$ cat config.mk
export PLATFORM = ihp-sg13g2
export DESIGN_NAME = run_sequencer
export DESIGN_NICKNAME = d
export VERILOG_FILES = /design/src/rtl/run_sequencer.sv
export SDC_FILE = /design/constraint.sdc
export NUM_CORES = 1
export LEC_CHECK = 0
export ABC_AREA = 1
export BUFFER_PORTS_ARGS = -buffer_cell sg13g2_buf_2
export CORE_ASPECT_RATIO = 0.75
export CORE_UTILIZATION = 47
export CTS_CLUSTER_SIZE = 6
export DETAILED_ROUTE_END_ITERATION = 10
export PLACE_DENSITY_LB_ADDON = 0.15
export SYNTH_ARGS = -nofsm -noshare
export SYNTH_HDL_FRONTEND = slang
export SYNTH_SLANG_ARGS = --single-unit
$ cat constraint.sdc
create_clock -name Clk -period 1.9 [get_ports Clk]
set_clock_uncertainty 0.1 [all_clocks]
set_input_delay 0.095 -clock Clk [delete_from_list [all_inputs] [get_ports Clk]]
set_output_delay 0.095 -clock Clk [all_outputs]
set_load 0.005 [all_outputs]
$ cat src/rtl/run_sequencer.sv
// Harness controller for the 9-bit core: one core reset, then NUM_PROGS start/run/report
// cycles, each measuring Start-release-to-Ack latency under a watchdog.
module run_sequencer #(
  parameter int NUM_PROGS = 3,
  parameter int RESET_CYC = 2,
  parameter int START_CYC = 2,
  parameter int CW        = 16,
  parameter int TIMEOUT   = 50000
) (
  input  logic          Clk,
  input  logic          Reset,
  input  logic          Go,
  input  logic          DutAck,
  output logic          DutReset,
  output logic          DutStart,
  output logic [1:0]    ProgIdx,
  output logic          Busy,
  output logic          Done,
  output logic          ResValid,
  input  logic          ResReady,
  output logic [1:0]    ResProg,
  output logic [CW-1:0] ResCycles,
  output logic          ResTimeout
);

  typedef enum logic [2:0] {
    S_IDLE, S_RST, S_START, S_RUN, S_REPORT, S_DONE
  } state_t;

  localparam int PH_MAX = (RESET_CYC > START_CYC) ? RESET_CYC : START_CYC;
  localparam int PHW    = $clog2(PH_MAX + 1);

  localparam logic [PHW-1:0] RST_LAST  = PHW'(RESET_CYC - 1);
  localparam logic [PHW-1:0] ST_LAST   = PHW'(START_CYC - 1);
  localparam logic [CW-1:0]  TO_VAL    = CW'(TIMEOUT);
  localparam logic [1:0]     LAST_PROG = 2'(NUM_PROGS - 1);

  state_t          r_state, w_state_nxt;
  logic [PHW-1:0]  r_ph, w_ph_nxt;
  logic [CW-1:0]   r_cnt, w_cnt_nxt;
  logic [CW-1:0]   w_cnt_inc;
  logic            r_dut_reset, w_dut_reset_nxt;
  logic            r_dut_start, w_dut_start_nxt;
  logic [1:0]      r_prog_idx, w_prog_idx_nxt;
  logic            r_busy, w_busy_nxt;
  logic            r_done, w_done_nxt;
  logic            r_res_valid, w_res_valid_nxt;
  logic [1:0]      r_res_prog, w_res_prog_nxt;
  logic [CW-1:0]   r_res_cycles, w_res_cycles_nxt;
  logic            r_res_timeout, w_res_timeout_nxt;

  assign w_cnt_inc = r_cnt + CW'(1);

  always_ff @(posedge Clk) begin
    if (Reset) r_state <= S_IDLE;
    else       r_state <= w_state_nxt;
  end

  always_comb begin
    w_state_nxt       = r_state;
    w_ph_nxt          = r_ph;
    w_cnt_nxt         = r_cnt;
    w_dut_reset_nxt   = r_dut_reset;
    w_dut_start_nxt   = r_dut_start;
    w_prog_idx_nxt    = r_prog_idx;
    w_busy_nxt        = r_busy;
    w_done_nxt        = 1'b0;
    w_res_valid_nxt   = r_res_valid;
    w_res_prog_nxt    = r_res_prog;
    w_res_cycles_nxt  = r_res_cycles;
    w_res_timeout_nxt = r_res_timeout;
    case (r_state)
      S_IDLE: begin
        // Core reset is released as soon as the harness itself leaves reset.
        w_dut_reset_nxt = Go;
        if (Go) begin
          w_state_nxt    = S_RST;
          w_busy_nxt     = 1'b1;
          w_ph_nxt       = '0;
          w_prog_idx_nxt = 2'd0;
        end
      end
      S_RST: begin
        if (r_ph == RST_LAST) begin
          w_state_nxt     = S_START;
          w_dut_reset_nxt = 1'b0;
          w_dut_start_nxt = 1'b1;
          w_ph_nxt        = '0;
        end else begin
          w_ph_nxt = r_ph + PHW'(1);
        end
      end
      S_START: begin
        if (r_ph == ST_LAST) begin
          w_state_nxt     = S_RUN;
          w_dut_start_nxt = 1'b0;
          w_cnt_nxt       = '0;
        end else begin
          w_ph_nxt = r_ph + PHW'(1);
        end
      end
      S_RUN: begin
        w_cnt_nxt = w_cnt_inc;
        // r_cnt is zero only in the first RUN cycle, which masks a stale Ack.
        if (DutAck && (r_cnt != '0)) begin
          w_state_nxt       = S_REPORT;
          w_res_valid_nxt   = 1'b1;
          w_res_prog_nxt    = r_prog_idx;
          w_res_cycles_nxt  = w_cnt_inc;
          w_res_timeout_nxt = 1'b0;
        end else if (w_cnt_inc == TO_VAL) begin
          w_state_nxt       = S_REPORT;
          w_res_valid_nxt   = 1'b1;
          w_res_prog_nxt    = r_prog_idx;
          w_res_cycles_nxt  = TO_VAL;
          w_res_timeout_nxt = 1'b1;
        end
      end
      S_REPORT: begin
        if (ResReady) begin
          w_res_valid_nxt = 1'b0;
          if (r_prog_idx < LAST_PROG) begin
            w_prog_idx_nxt  = r_prog_idx + 2'd1;
            w_state_nxt     = S_START;
            w_dut_start_nxt = 1'b1;
            w_ph_nxt        = '0;
          end else begin
            w_state_nxt = S_DONE;
            w_done_nxt  = 1'b1;
            w_busy_nxt  = 1'b0;
          end
        end
      end
      S_DONE: begin
        w_state_nxt    = S_IDLE;
        w_prog_idx_nxt = 2'd0;
      end
      default: w_state_nxt = S_IDLE;
    endcase
  end

  always_ff @(posedge Clk) begin
    if (Reset) begin
      r_ph          <= '0;
      r_cnt         <= '0;
      r_dut_reset   <= 1'b1;
      r_dut_start   <= 1'b0;
      r_prog_idx    <= 2'd0;
      r_busy        <= 1'b0;
      r_done        <= 1'b0;
      r_res_valid   <= 1'b0;
      r_res_prog    <= 2'd0;
      r_res_cycles  <= '0;
      r_res_timeout <= 1'b0;
    end else begin
      r_ph          <= w_ph_nxt;
      r_cnt         <= w_cnt_nxt;
      r_dut_reset   <= w_dut_reset_nxt;
      r_dut_start   <= w_dut_start_nxt;
      r_prog_idx    <= w_prog_idx_nxt;
      r_busy        <= w_busy_nxt;
      r_done        <= w_done_nxt;
      r_res_valid   <= w_res_valid_nxt;
      r_res_prog    <= w_res_prog_nxt;
      r_res_cycles  <= w_res_cycles_nxt;
      r_res_timeout <= w_res_timeout_nxt;
    end
  end

  assign DutReset   = r_dut_reset;
  assign DutStart   = r_dut_start;
  assign ProgIdx    = r_prog_idx;
  assign Busy       = r_busy;
  assign Done       = r_done;
  assign ResValid   = r_res_valid;
  assign ResProg    = r_res_prog;
  assign ResCycles  = r_res_cycles;
  assign ResTimeout = r_res_timeout;

endmodule

# After elaboration in Yosys (flattened, before gate mapping)
# Index checks and enable logic that the tools add are counted.
# totals
register_bits	47
inputBits	5
out_inout_bits	26
wordCells	93
# op_classes
n_addsub	3
n_lt_le_gt_ge	1
n_eq_ne	15
n_mux	39
n_bitwise	2
reduce_logical	21
# op_table
operator	n
$mux 16	3
$pmux 16 s2	1
$mux 3	7
$mux 2	9
$add 16x1->16 const B	1
$eq 16x16->1 const B	1
$reduce_bool 16->1	1
$pmux 3 s5	1
$reduce_and 5->1	3
$ne 2x2->1 const B	7
$mux 1	12
$reduce_bool 2->1	5
$pmux 2 s4	1
$reduce_and 4->1	2
$eq 3x2->1 const B	2
$eq 3x3->1 const B	2
$pmux 1 s2	3
$pmux 2 s3	1
$reduce_and 2->1	3
$reduce_bool 3->1	2
$add 2x1->2 const B	2
$reduce_bool 4->1	1
$eq 3x1->1 const B	1
$logic_not 3->1	1
8 further kinds	9

# Depth between registers and ports, before layout
# Gate-level depths: netlist of run 1.
# depth
ltp_word	5
depth_mapped	16
depth_no_buf	16

# Worst setup path after synthesis of run 1
# OpenSTA, ideal clock, no wires.
# synth_timing
path_kind	reg-to-reg
start	register r_cnt[0]
end	register r_res_cycles[11] (netlist: ResCycles[11])
setup_ns	0.129
arrival_ns	1.725
required_time_ns	1.671
setup_slack_ns	-0.054
stages_incl_launch_ff	15
n_path_buf	1
synth_period_minus_slack_ns	1.954
path_cell_list	dfrbpq_1 > nand2_2 > nor3_2 > nand4_1 > nor3_2 > nand4_1 > nor3_2 > nor2_1 > nor2_2 > nand2_2 > nand2_2 > nand2_2 > buf_8 > nand2_2 > a21oi_2
# synth_between
elab_chain_cells	4
elab_cells_between_ends	7
cone_classes	add/sub (1); eq/ne (1); mux (1); reduce/logical (4)
# synth_rtl
element	line	source
start: declaration	40	logic [CW-1:0] r_cnt, w_cnt_nxt;
start signal: assignment	157	r_cnt <= w_cnt_nxt;
$add 16x1->16 / $reduce_bool 16->1 (equally long branches)	52, 105	
$eq 16x16->1 / $logic_and 1x1->1 (equally long branches)	111, 105	
$reduce_bool 2->1 (no line)	--	
$reduce_and 2->1 (no line)	--	
end signal: assignment	165	r_res_cycles <= w_res_cycles_nxt;
end: declaration	49	logic [CW-1:0] r_res_cycles, w_res_cycles_nxt;
# Parallel ways exist; a longest one is shown, timed or not.
# A chain may end at the register's enable or synchronous reset.

# Worst setup path in the final report of run 1
# layout_timing
start	register r_cnt[0]
end	register r_res_valid (netlist: ResValid)
# layout_between
elab_chain_cells	4
elab_cells_between_ends	8
cone_classes	add/sub (1); eq/ne (2); mux (2); reduce/logical (3)
# layout_rtl
element	line	source
$add 16x1->16 / $reduce_bool 16->1 (equally long branches)	52, 105	
$eq 16x16->1 / $logic_and 1x1->1 (equally long branches)	111, 105	
$ne 3x3->1 (no line) / $mux 1 (equally long branches)	--	
$reduce_and 3->1 (no line) / $pmux 1 s2 (equally long branches)	--	
end signal: assignment	163	r_res_valid <= w_res_valid_nxt;
end: declaration	47	logic r_res_valid, w_res_valid_nxt;
# Parallel ways exist; a longest one is shown, timed or not.

==> summary.txt, run 1 <==
Floorplanning
  • Core Region: 0.00934 mm2
  • DIE WIDTH: 148 um
  • Tap Cells: 0
  • Core Rows: 22
  • Die area: 0.0177 mm2
  • Initial Utilization: 0.480
  • Ports: 31
  • Die Ht: 120 um

Placed design
  • Pre-CTS setup slack: -0.0268 ns
  • GP Congestion: 0.456
  • DPL Wire Length: 6360 um
  • I/O Buffers: 30

Final layout
  • Footprint of the multi-input gates: 0.00192 mm2
  • Layout cell share with drive strength beyond 1: 0.198
  • FILL cells: 528
  • Synth-to-layout area growth: 25.5%
  • Flip-flop and latch area: 0.00231 mm2
  • Core Util, Final: 0.602
  • Diodes inserted: 0
  • Nets: 430

Global routing
  • Via count of the first global-routing pass: 2215
  • First-pass GRT wire length: 13000 um
  • Largest net degree at the start of global routing: 9
  • Number of antenna violations at the first check in global routing: 0
  • Gr ovfl total: 0
  • GRT Overall Usage: 0.0658

Critical path
  • WP buf/inv: 3
  • CP peak stage delay: approximately 0.20 ns
  • CP top delay family: simple AND/OR/NAND/NOR gates
  • WP data required: 1.91 ns
  • Worst path cell trace: nand2_2, nor3_2, nand4_1, nor3_2, nand4_1, buf_2, nor3_2, xnor2_1, nand2_2, nand2_2, nand2_2, buf_8, buf_1, a21oi_2
  • Crit path top cell by count: nand2_2
  • Setup crit end kind: flip-flop
  • Worst setup path category: reg2reg
  • Critical Path Fanout Max: 5
  • Crit path launch type: flip-flop
  • Slowest stage cell, crit path: dfrbpq_2
  • Worst Path Arrival: 1.97 ns

Timing
  • Hold Fails Final Rpt: 0
  • RSZ-0062 raised after global routing: true
  • Fin crit share: 1.03
  • Pins over their slew limit: 0
  • Tightest Pin Transition: 0.292 ns
  • Setup slack after layout: -0.0585 ns
  • Setup_tns: -0.495 ns
  • Fin crit period: 1.96 ns
  • Max-fanout violation count: 0
  • Max Freq: about 0.51 GHz
  • # setup viols final: 19
  • Rel. slew slack: 0.884

Detailed routing
  • Total Wirelength: 8330 um
  • DR iter-0 viols: 153
  • Drt wl/cell: 19.4 um
  • Drt first pass iters: 4
  • Post-DRT Antenna Nets: 0
  • Via density: 5.21
  • Vias: about 2200
  • DRC: 0

Yosys
  • Leading area contributor after synthesis: dfrbpq_1
  • Seq/Total Area, Yosys: 0.514
  • Syn Area/Cell: 14.7 um2
  • Area contributors post-synth: dfrbpq_1 (51%), nand2_1 (8.7%), a21oi_1 (6.7%)
  • Top-area cell type share of the netlist area: 0.514
  • Yosys cell types: 26
  • Syn. warnings: 1
  • Flops & latches, synth: 47
  • Post-Syn Instances: between 300 and 400
  • Synthesized cell area: 0.00448 mm2

Pwr
  • Pleak: 251 nW
  • Maximum VDD drop: 4.94 mV
  • Power Density: between 400 and 500 mW/mm2
  • Final Total Pwr: 0.00227 W

Clocking
  • CTS tree: done
  • Clock sink count: 47
  • Clock root buffer: buf_4
  • Reg clk slew, reported paths: 0.05 ns
  • TritonCTS Buffers: 9
  • # H-tree levels: 3
  • Maximum clock insertion buffer count: 2
  • Clk Latency, worst-skew pair: ~0.24 ns

Outcome
  • Failing checks: setup timing
  • Run status: complete, but fails checks

Hold path
  • Hold Path Class: in2reg

Job
  • Max_cap viols: 0
==> power breakdown <==
part	total (W)	switching (W)	internal [W]
clock network	0.000423	0.000218	0.000205
logic	0.000374	0.000243	0.000131
registers	0.00147	0.0000400	0.00143
total	0.00227	0.000501	0.00177
==> path summary, 6_finish.rpt <==
| kind | from | to | slack [ns] | depth (start not counted) |
|---|---|---|---|---|
| min reg2reg | r_ph[1] | r_ph[1] | 0.18 | 1 |
| min | Reset | ResValid | 0.05 | 3 |
| max reg2reg | r_cnt[0] | ResValid | -0.06 | 14 |
| max | r_cnt[0] | ResValid | -0.06 | 14 |
==> placed cells by master (no fill, tap or decap), types with 4 or more instances in the layout <==
master and n:
a21oi_1 29, nor2_1 31, nand3_1 10, nor3_1 7, nand2b_1 8, buf_4 9, inv_1 40, buf_1 40
o21ai_1 16, nor3_2 4, buf_2 33, a21oi_2 14, tiehi 47, nand2_2 13, nand2_1 49, nor2_2 4
nor4_1 4, dfrbpq_1 44
==> per-stage QoR <==
step,cells,hold WS [ns],cell area [um2]
finish,429,0.0508,5630
CTS,417,0.0276,5450
floorplan,351,0.112,4830
global placement,399,0.167,5230
global route,429,0.0316,5630
detailed placement,399,0.170,5230
==> sequential cells by signal (all words and copies together) (netlist names), 2 cells and up <==
signal     count
ResCycles     16
r_cnt         16
r_state        3
ProgIdx        2
ResProg        2
r_ph           2
==> cell families after synthesis <==
| kind of cell | count (synthesis) | share of synthesized area |
|---|---|---|
| other | 1 | 0.00162 |
| and+or+nand+nor | 140 | 0.261 |
| buffers and inverters | 51 | 0.0700 |
| AOI/OAI and AO/OA | 61 | 0.137 |
| xor gates and xnor gates | 5 | 0.0162 |
| DFF | 47 | 0.514 |
==> tightest hold or removal path, stage by stage <==
cell and delay [ns]:
buf_2 0.07, buf_1 0.14, a21oi_2 0.05
==> final cells by class <==
class / count / area share
Sequential cell: 47 / 0.410
Multi-Input combinational cell: 206 / 0.341
Timing Repair Buffer: 73 / 0.117
Tie cell: 47 / 0.0606
Inverter: 41 / 0.0410
Clock buffer: 14 / 0.0297
Clock inverter: 1 / 0.000967
==> layer usage <==
layer,vias to the layer above,wire length (um),GRT usage
Metal4,0,249,0
Metal1,1216,-,-
Metal2,973,4270,0.157
Metal5,-,0,0
Metal3,45,3810,0.112
==> synth_stat cells <==
library cell  number
a21oi_1           33
a21oi_2           10
a221oi_1           1
a22oi_1            1
and2_1             1
buf_1              9
buf_8              1
dfrbpq_1          47
inv_1             40
inv_2              1
nand2_1           54
nand2_2            8
nand2b_1           8
nand3_1           10
nand3b_1           3
nand4_1            3
nor2_1            34
nor2_2             1
nor2b_1            3
nor3_1             8
nor3_2             3
nor4_1             4
o21ai_1           16
tiehi              1
xnor2_1            2
xor2_1             3
==> repair_timing <==
action	in CTS	in global routing
setup endpoints to repair	13	23
setup buffers	1	12
hold buffers	2	0
hold endpoints to repair	2	0
pin swaps	0	13
gates resized for setup	0	19
Note: power is estimated with default switching activity, not from simulation.
==> inputs of run 2 (changes only) <==
--- a/config.mk
+++ b/config.mk
@@ -6,11 +6,12 @@
 export NUM_CORES = 1
 export LEC_CHECK = 0
 export ABC_AREA = 1
-export BUFFER_PORTS_ARGS = -buffer_cell sg13g2_buf_2
+export BUFFER_PORTS_ARGS = -buffer_cell sg13g2_buf_4
 export CORE_ASPECT_RATIO = 0.75
 export CORE_UTILIZATION = 47
 export CTS_CLUSTER_SIZE = 6
 export DETAILED_ROUTE_END_ITERATION = 10
+export HOLD_SLACK_MARGIN = 0.15
 export PLACE_DENSITY_LB_ADDON = 0.15
 export SYNTH_ARGS = -nofsm -noshare
 export SYNTH_HDL_FRONTEND = slang
==> run 2 against run 1 <==
Against the previous run: the run still ends with setup timing unresolved; worst hold slack better by 0.13 ns; register-to-register slack better by 0.05 ns; final area is 3.3% higher; utilization is 2.0 points higher; routed wire length is 0.12% higher; die area stayed put; worst setup slack better by 0.046 ns; maximum frequency is 2.4% higher; largest cell class unchanged; largest power group unchanged.
==> summary.txt, run 2 (synthesized netlist as in run 1, its figures left out) <==
Critical path
  • Setup crit end kind: flip-flop
  • Worst path cell trace: nand2_2, nor3_2, nand4_1, nor3_2, nand4_1, buf_2, nor3_2, xnor2_1, nand2_2, nand2_2, buf_1, buf_1, nand3_1, nand2_1, nor2_1
  • Worst-case reg-to-reg path depth: 15
  • Worst Path Arrival: 1.93 ns
  • CP peak stage delay: roughly 0.2 ns
  • Critical Path Fanout Max: 3
  • Reg2reg start: r_cnt[0]
  • Crit path launch type: flip-flop
  • R2R Setup Slk: -0.01 ns
  • Worst setup path category: reg2reg
  • Slowest stage cell, crit path: dfrbpq_2
  • WP data required: between 1.5 and 2 ns
  • Worst r2r dst: ResProg[1]

Detailed routing
  • Vias: 2204
  • Drt first pass iters: 4
  • Metal2 WL: 4390 um
  • Total Wirelength: 8340 um
  • DR WL Metal4: 69 um
  • Post-DRT Antenna Nets: 0
  • Via density: 5.15
  • DR iter-0 viols: 106
  • DRC: 0
  • Drt wl/cell: between 15 and 20 um
  • Max layer used: Metal5
  • Metal3 wire len: 3880 um

Floorplanning
  • Tap Cells: 0
  • Initial Utilization: 0.480
  • DIE WIDTH: 148 um
  • Ports: 31
  • Core Region: 0.00934 mm2
  • Core Rows: 22
  • Die area: 0.0177 mm2
  • Die Ht: around 120 um

Pwr
  • Maximum VDD drop: around 6.9 mV
  • Power Density: roughly 400 mW/mm2
  • Pleak: 245 nW

Final layout
  • Nets: 429
  • Layout cell share with drive strength beyond 1: 0.208
  • Most common cell after layout, fill and taps aside: tiehi
  • FILL cells: 519
  • Synth-to-layout area growth: 29.6%
  • Most frequent cells in the layout: tiehi (47), nand2_1 (45), dfrbpq_1 (44)
  • Core Util, Final: 0.622
  • Post-route insts no fill: around 430
  • Diodes inserted: 0

Timing
  • Max Freq: 0.523 GHz
  • Pins over their slew limit: 0
  • Max-fanout violation count: 0
  • Fin crit period: 1.91 ns
  • RSZ-0062 raised after global routing: true
  • Hold Fails Final Rpt: 0
  • Fin crit share: 1.01
  • Tightest Pin Transition: ~0.35 ns
  • # setup viols final: 1
  • Setup slack after layout: -0.0123 ns
  • Worst Hold Margin: 0.182 ns
  • Setup_tns: -0.0123 ns
  • Rel. slew slack: 0.862

Global routing
  • Gr ovfl total: 0
  • First-pass GRT wire length: 13100 um
  • Via count of the first global-routing pass: 2227
  • GRT Overall Usage: 0.0666
  • Largest net degree at the start of global routing: 9
  • Number of antenna violations at the first check in global routing: 0

Placed design
  • DPL Wire Length: 6350 um
  • I/O Buffers: 30
  • DP Cell Count: between 300 and 400
  • GP Congestion: 0.455

Clocking
  • # H-tree levels: 3
  • Maximum clock insertion buffer count: 2
  • Clock root buffer: buf_4
  • Clk Latency, worst-skew pair: 0.24 ns
  • CTS tree: done
  • Clock sink count: 47
  • Reg clk slew, reported paths: 0.05 ns
  • TritonCTS Buffers: 9

Hold path
  • Worst hold path startpoint: r_ph[1]
  • Hold Path Class: reg2reg
  • Hold path depth: 1
  • Hold Path End: r_ph[1]

Outcome
  • Run status: complete, but fails checks
  • Failing checks: setup timing

Job
  • Max_cap viols: 0
run 2: through the flow:
stage | power, W | area, um2 | worst slack, ns
5_1_grt | 0.00244 | 5810 | -0.183
2_1_floorplan | 0.00174 | 4830 | -0.0354
3_5_place_dp | 0.00188 | 5400 | 0.0121
4_1_cts | 0.00231 | 5660 | 0.00387
6_report | 0.00233 | 5810 | -0.0123
3_3_place_gp | 0.00187 | 5400 | 0.101
run 2: repair_timing:
| item | CTS | global route |
|---|---|---|
| setup buffers | 4 | 10 |
| hold buffers | 4 | 0 |
| hold endpoints to repair | 24 | 0 |
| setup endpoints to repair | 3 | 23 |
| gates resized for setup | 0 | 19 |
| pin swaps | 4 | 13 |
run 2: how the worst max path moves through the flow:
stage | end | cells past startpoint | start
2_1_floorplan | ResCycles[11] | 13 | r_cnt[1]
3_3_place_gp | ResCycles[0] | 13 | r_cnt[2]
3_5_place_dp | ResCycles[3] | 13 | r_cnt[3]
4_1_cts | ResCycles[3] | 14 | r_cnt[3]
5_1_grt | ResProg[1] | 15 | r_cnt[0]
6_report | ResProg[1] | 15 | r_cnt[0]
run 2: cell type report:
cell class,instances,area (um2),area share
sequential,47,2310,0.397
multi-input combinational,206,1940,0.333
timing repair buffer,72,827,0.142
tie,47,341,0.0587
inverter,41,227,0.0390
clock buffer,14,167,0.0287
clock inverter,1,5.44,0.000937
run 2: where the power goes:
group,internal [W],total [W],switching (W)
logic,0.000166,0.000428,0.000261
clock network,0.000205,0.000428,0.000223
registers,0.00143,0.00147,0.0000401
total,0.00180,0.00233,0.000524
run 2: routing by layer:
metal   vias up  track usage
Metal1     1218            -
Metal2      958        0.154
Metal5        -            0
Metal3       25        0.117
Metal4        3            0
run 2: critical path, delay by kind of cell, from the launching register on:
family / cells / cell delay (ns)
buffers and inverters: 3 / 0.29
and+or+nand+nor: 11 / 1.05
xor gates and xnor gates: 1 / 0.15
DFF: 1 / 0.20
==> inputs of run 3 (changes only) <==
==> constraint.sdc (replaced) <==
create_clock -name Clk -period 1.7 [get_ports Clk]
set_clock_uncertainty 0.1 [all_clocks]
set_input_delay 0.085 -clock Clk [delete_from_list [all_inputs] [get_ports Clk]]
set_output_delay 0.085 -clock Clk [all_outputs]
set_load 0.005 [all_outputs]
==> run 3 against run 2 <==
Against the previous run: the flow still finishes with violations (setup timing); largest cell class unchanged; non-clock buffer count grew 22; clock power grew 15%; cell count grew 5.4%; largest power group unchanged; first-iteration DRC count shrank 3.8%; maximum frequency grew 1.3%; die area is the same; via count grew 3.8%; sequential share of layout area shrank 1.8 points; critical path type unchanged; sequential power grew 12%; routed wire length grew 5.0%.
==> summary.txt, run 3 (synthesized netlist as in run 1, its figures left out) <==
Outcome
  • Run status: complete, but fails checks
  • Failing checks: setup timing

Pwr
  • Sw Ratio: 0.228
  • Power Density: between 400 and 500 mW/mm2
  • Pleak: 237 nW
  • Clk pwr share: 0.188
  • Combinational power share: 0.185
  • Internal: between 0.002 and 0.0025 W
  • Maximum VDD drop: between 5 and 6 mV
  • Sequential share of power: 0.627
  • NetSw: 0.000598 W

Timing
  • Setup slack after layout: -0.188 ns
  • Rel. slew slack: 0.873
  • Max Freq: 0.530 GHz
  • Fin crit period: about 1.9 ns
  • Tightest Pin Transition: approximately 0.32 ns
  • RSZ-0062 raised after global routing: true
  • Setup_tns: -3.55 ns
  • Fin crit share: 1.11
  • Max-fanout violation count: 0
  • # setup viols final: 24
  • Pins over their slew limit: 0
  • Hold Fails Final Rpt: 0

Floorplanning
  • Initial Utilization: 0.480
  • Tap Cells: 0
  • Die area: 0.0177 mm2
  • Ports: 31
  • Die Ht: about 120 um
  • Core Region: 0.00934 mm2
  • DIE WIDTH: 148 um
  • Core Rows: 22

Detailed routing
  • DR iter-0 viols: 102
  • DR WL Metal4: 85 um
  • Max layer used: Metal4
  • Vias: 2288
  • Drt first pass iters: 4
  • Post-DRT Antenna Nets: 0
  • Metal2 WL: 4650 um
  • Via density: 5.07
  • DRC: 0
  • Total Wirelength: 8750 um
  • Drt wl/cell: 19.4 um
  • Metal3 wire len: around 4000 um

Critical path
  • Setup crit end kind: flip-flop
  • Crit path top cell by count: nand2_2
  • Worst setup path category: reg2reg
  • Worst path cell trace: nand2_2, nor3_2, nand4_1, nor3_2, nand3_1, nor2_1, nand2_1, nand2_2, nand2_2, nor2_2, nand2_2, nand2_2, nand2_2, buf_8, buf_8, a21oi_2
  • WP buf/inv: 2
  • Crit path launch type: flip-flop
  • CP top delay family: simple AND/OR/NAND/NOR gates
  • CP peak stage delay: 0.19 ns
  • R2R Setup Slk: -0.19 ns
  • Critical Path Fanout Max: 4
  • Slowest stage cell, crit path: dfrbpq_2
  • WP data required: around 1.7 ns
  • Worst Path Arrival: 1.90 ns

Clocking
  • Clock root buffer: buf_4
  • CTS tree: done
  • Clk Latency, worst-skew pair: 0.24 ns
  • Clock sink count: 47
  • # H-tree levels: 3
  • TritonCTS Buffers: 9
  • Reg clk slew, reported paths: 0.05 ns
  • Maximum clock insertion buffer count: 2

Hold path
  • Hold Path Class: in2reg

Final layout
  • Nets: 451
  • Synth-to-layout area growth: 35.5%
  • Post-route insts no fill: 451
  • Diodes inserted: 0
  • Most frequent cells in the layout: buf_1 (59), tiehi (47), dfrbpq_1 (45)
  • Layout cell share with drive strength beyond 1: 0.237
  • Most common cell after layout, fill and taps aside: buf_1

Global routing
  • Number of antenna violations at the first check in global routing: 0
  • GRT Overall Usage: 0.0728
  • First-pass GRT wire length: 14400 um
  • Via count of the first global-routing pass: 2394
  • Gr ovfl total: 0
  • Largest net degree at the start of global routing: 9

Placed design
  • DP Cell Count: 413
  • DPL Wire Length: about 6400 um
  • I/O Buffers: 30
  • GP Congestion: 0.454

Job
  • Max_cap viols: 0
run 3: changes by cell type in the layout (fill, tap and decap cells not counted), sizes merged:
cell | before | now
buf | 82 | 105
run 3: power by group through the flow:
| stage | combinational (W) | sequential, W | clock (W) |
|---|---|---|---|
| after global placement | 0.000434 | 0.00166 | 0 |
| after floorplan | 0.000289 | 0.00166 | 0 |
| after global routing | 0.000547 | 0.00165 | 0.000555 |
| after CTS | 0.000484 | 0.00164 | 0.000509 |
| after detailed placement | 0.000438 | 0.00167 | 0 |
| final | 0.000486 | 0.00165 | 0.000493 |
run 3: final cells by class:
class                   count  area, um2
repair buffers             94       1010
fillers                   491       3260
inverters                  41        240
tie cells                  47        341
flip-flops and latches     47       2310
clock inverters             1       5.44
clock buffers              15        174
multi-input cells         206       2000
run 3: worst min-delay path, cell delays in order:
cell	delay, ns
buf_4	0.06
nand2_1	0.09
inv_1	0.11
nand2b_1	0.07
a21oi_2	0.05
run 3: through the flow:
| stage | total power, W | area, um2 | util | setup slack, ns | hold WS, ns |
|---|---|---|---|---|---|
| floorplan | 0.00195 | 4830 | - | -0.235 | 0.102 |
| global placement | 0.00210 | 5520 | 0.591 | -0.0664 | 0.152 |
| CTS | 0.00264 | 6070 | 0.649 | -0.169 | 0.159 |
| detailed placement | 0.00210 | 5520 | 0.591 | -0.143 | 0.151 |
| global route | 0.00275 | 6080 | 0.651 | -0.314 | 0.190 |
| finish | 0.00263 | 6080 | 0.651 | -0.188 | 0.159 |
run 3: what timing repair did:
action	CTS	global route
endpoints found under the setup margin	22	30
resized for setup	27	12
pin swaps	12	12
setup buffers	25	6
hold buffers	4	0
endpoints found under the hold margin	16	0
run 3: final timing paths:
path                            startpoint            end  depth (start not counted)
worst max-delay path              r_cnt[0]       ResValid                         16
worst min-delay path                DutAck  ResCycles[11]                          5
worst max register to register    r_cnt[0]       ResValid                         16
worst min register to register     r_ph[1]        r_ph[1]                          1
run 3: metal layers:
metal   vias to the layer above  track usage
Metal4                        0      0.00347
Metal2                     1006        0.175
Metal3                       16        0.120
Metal5                        -            0
Metal1                     1266            -
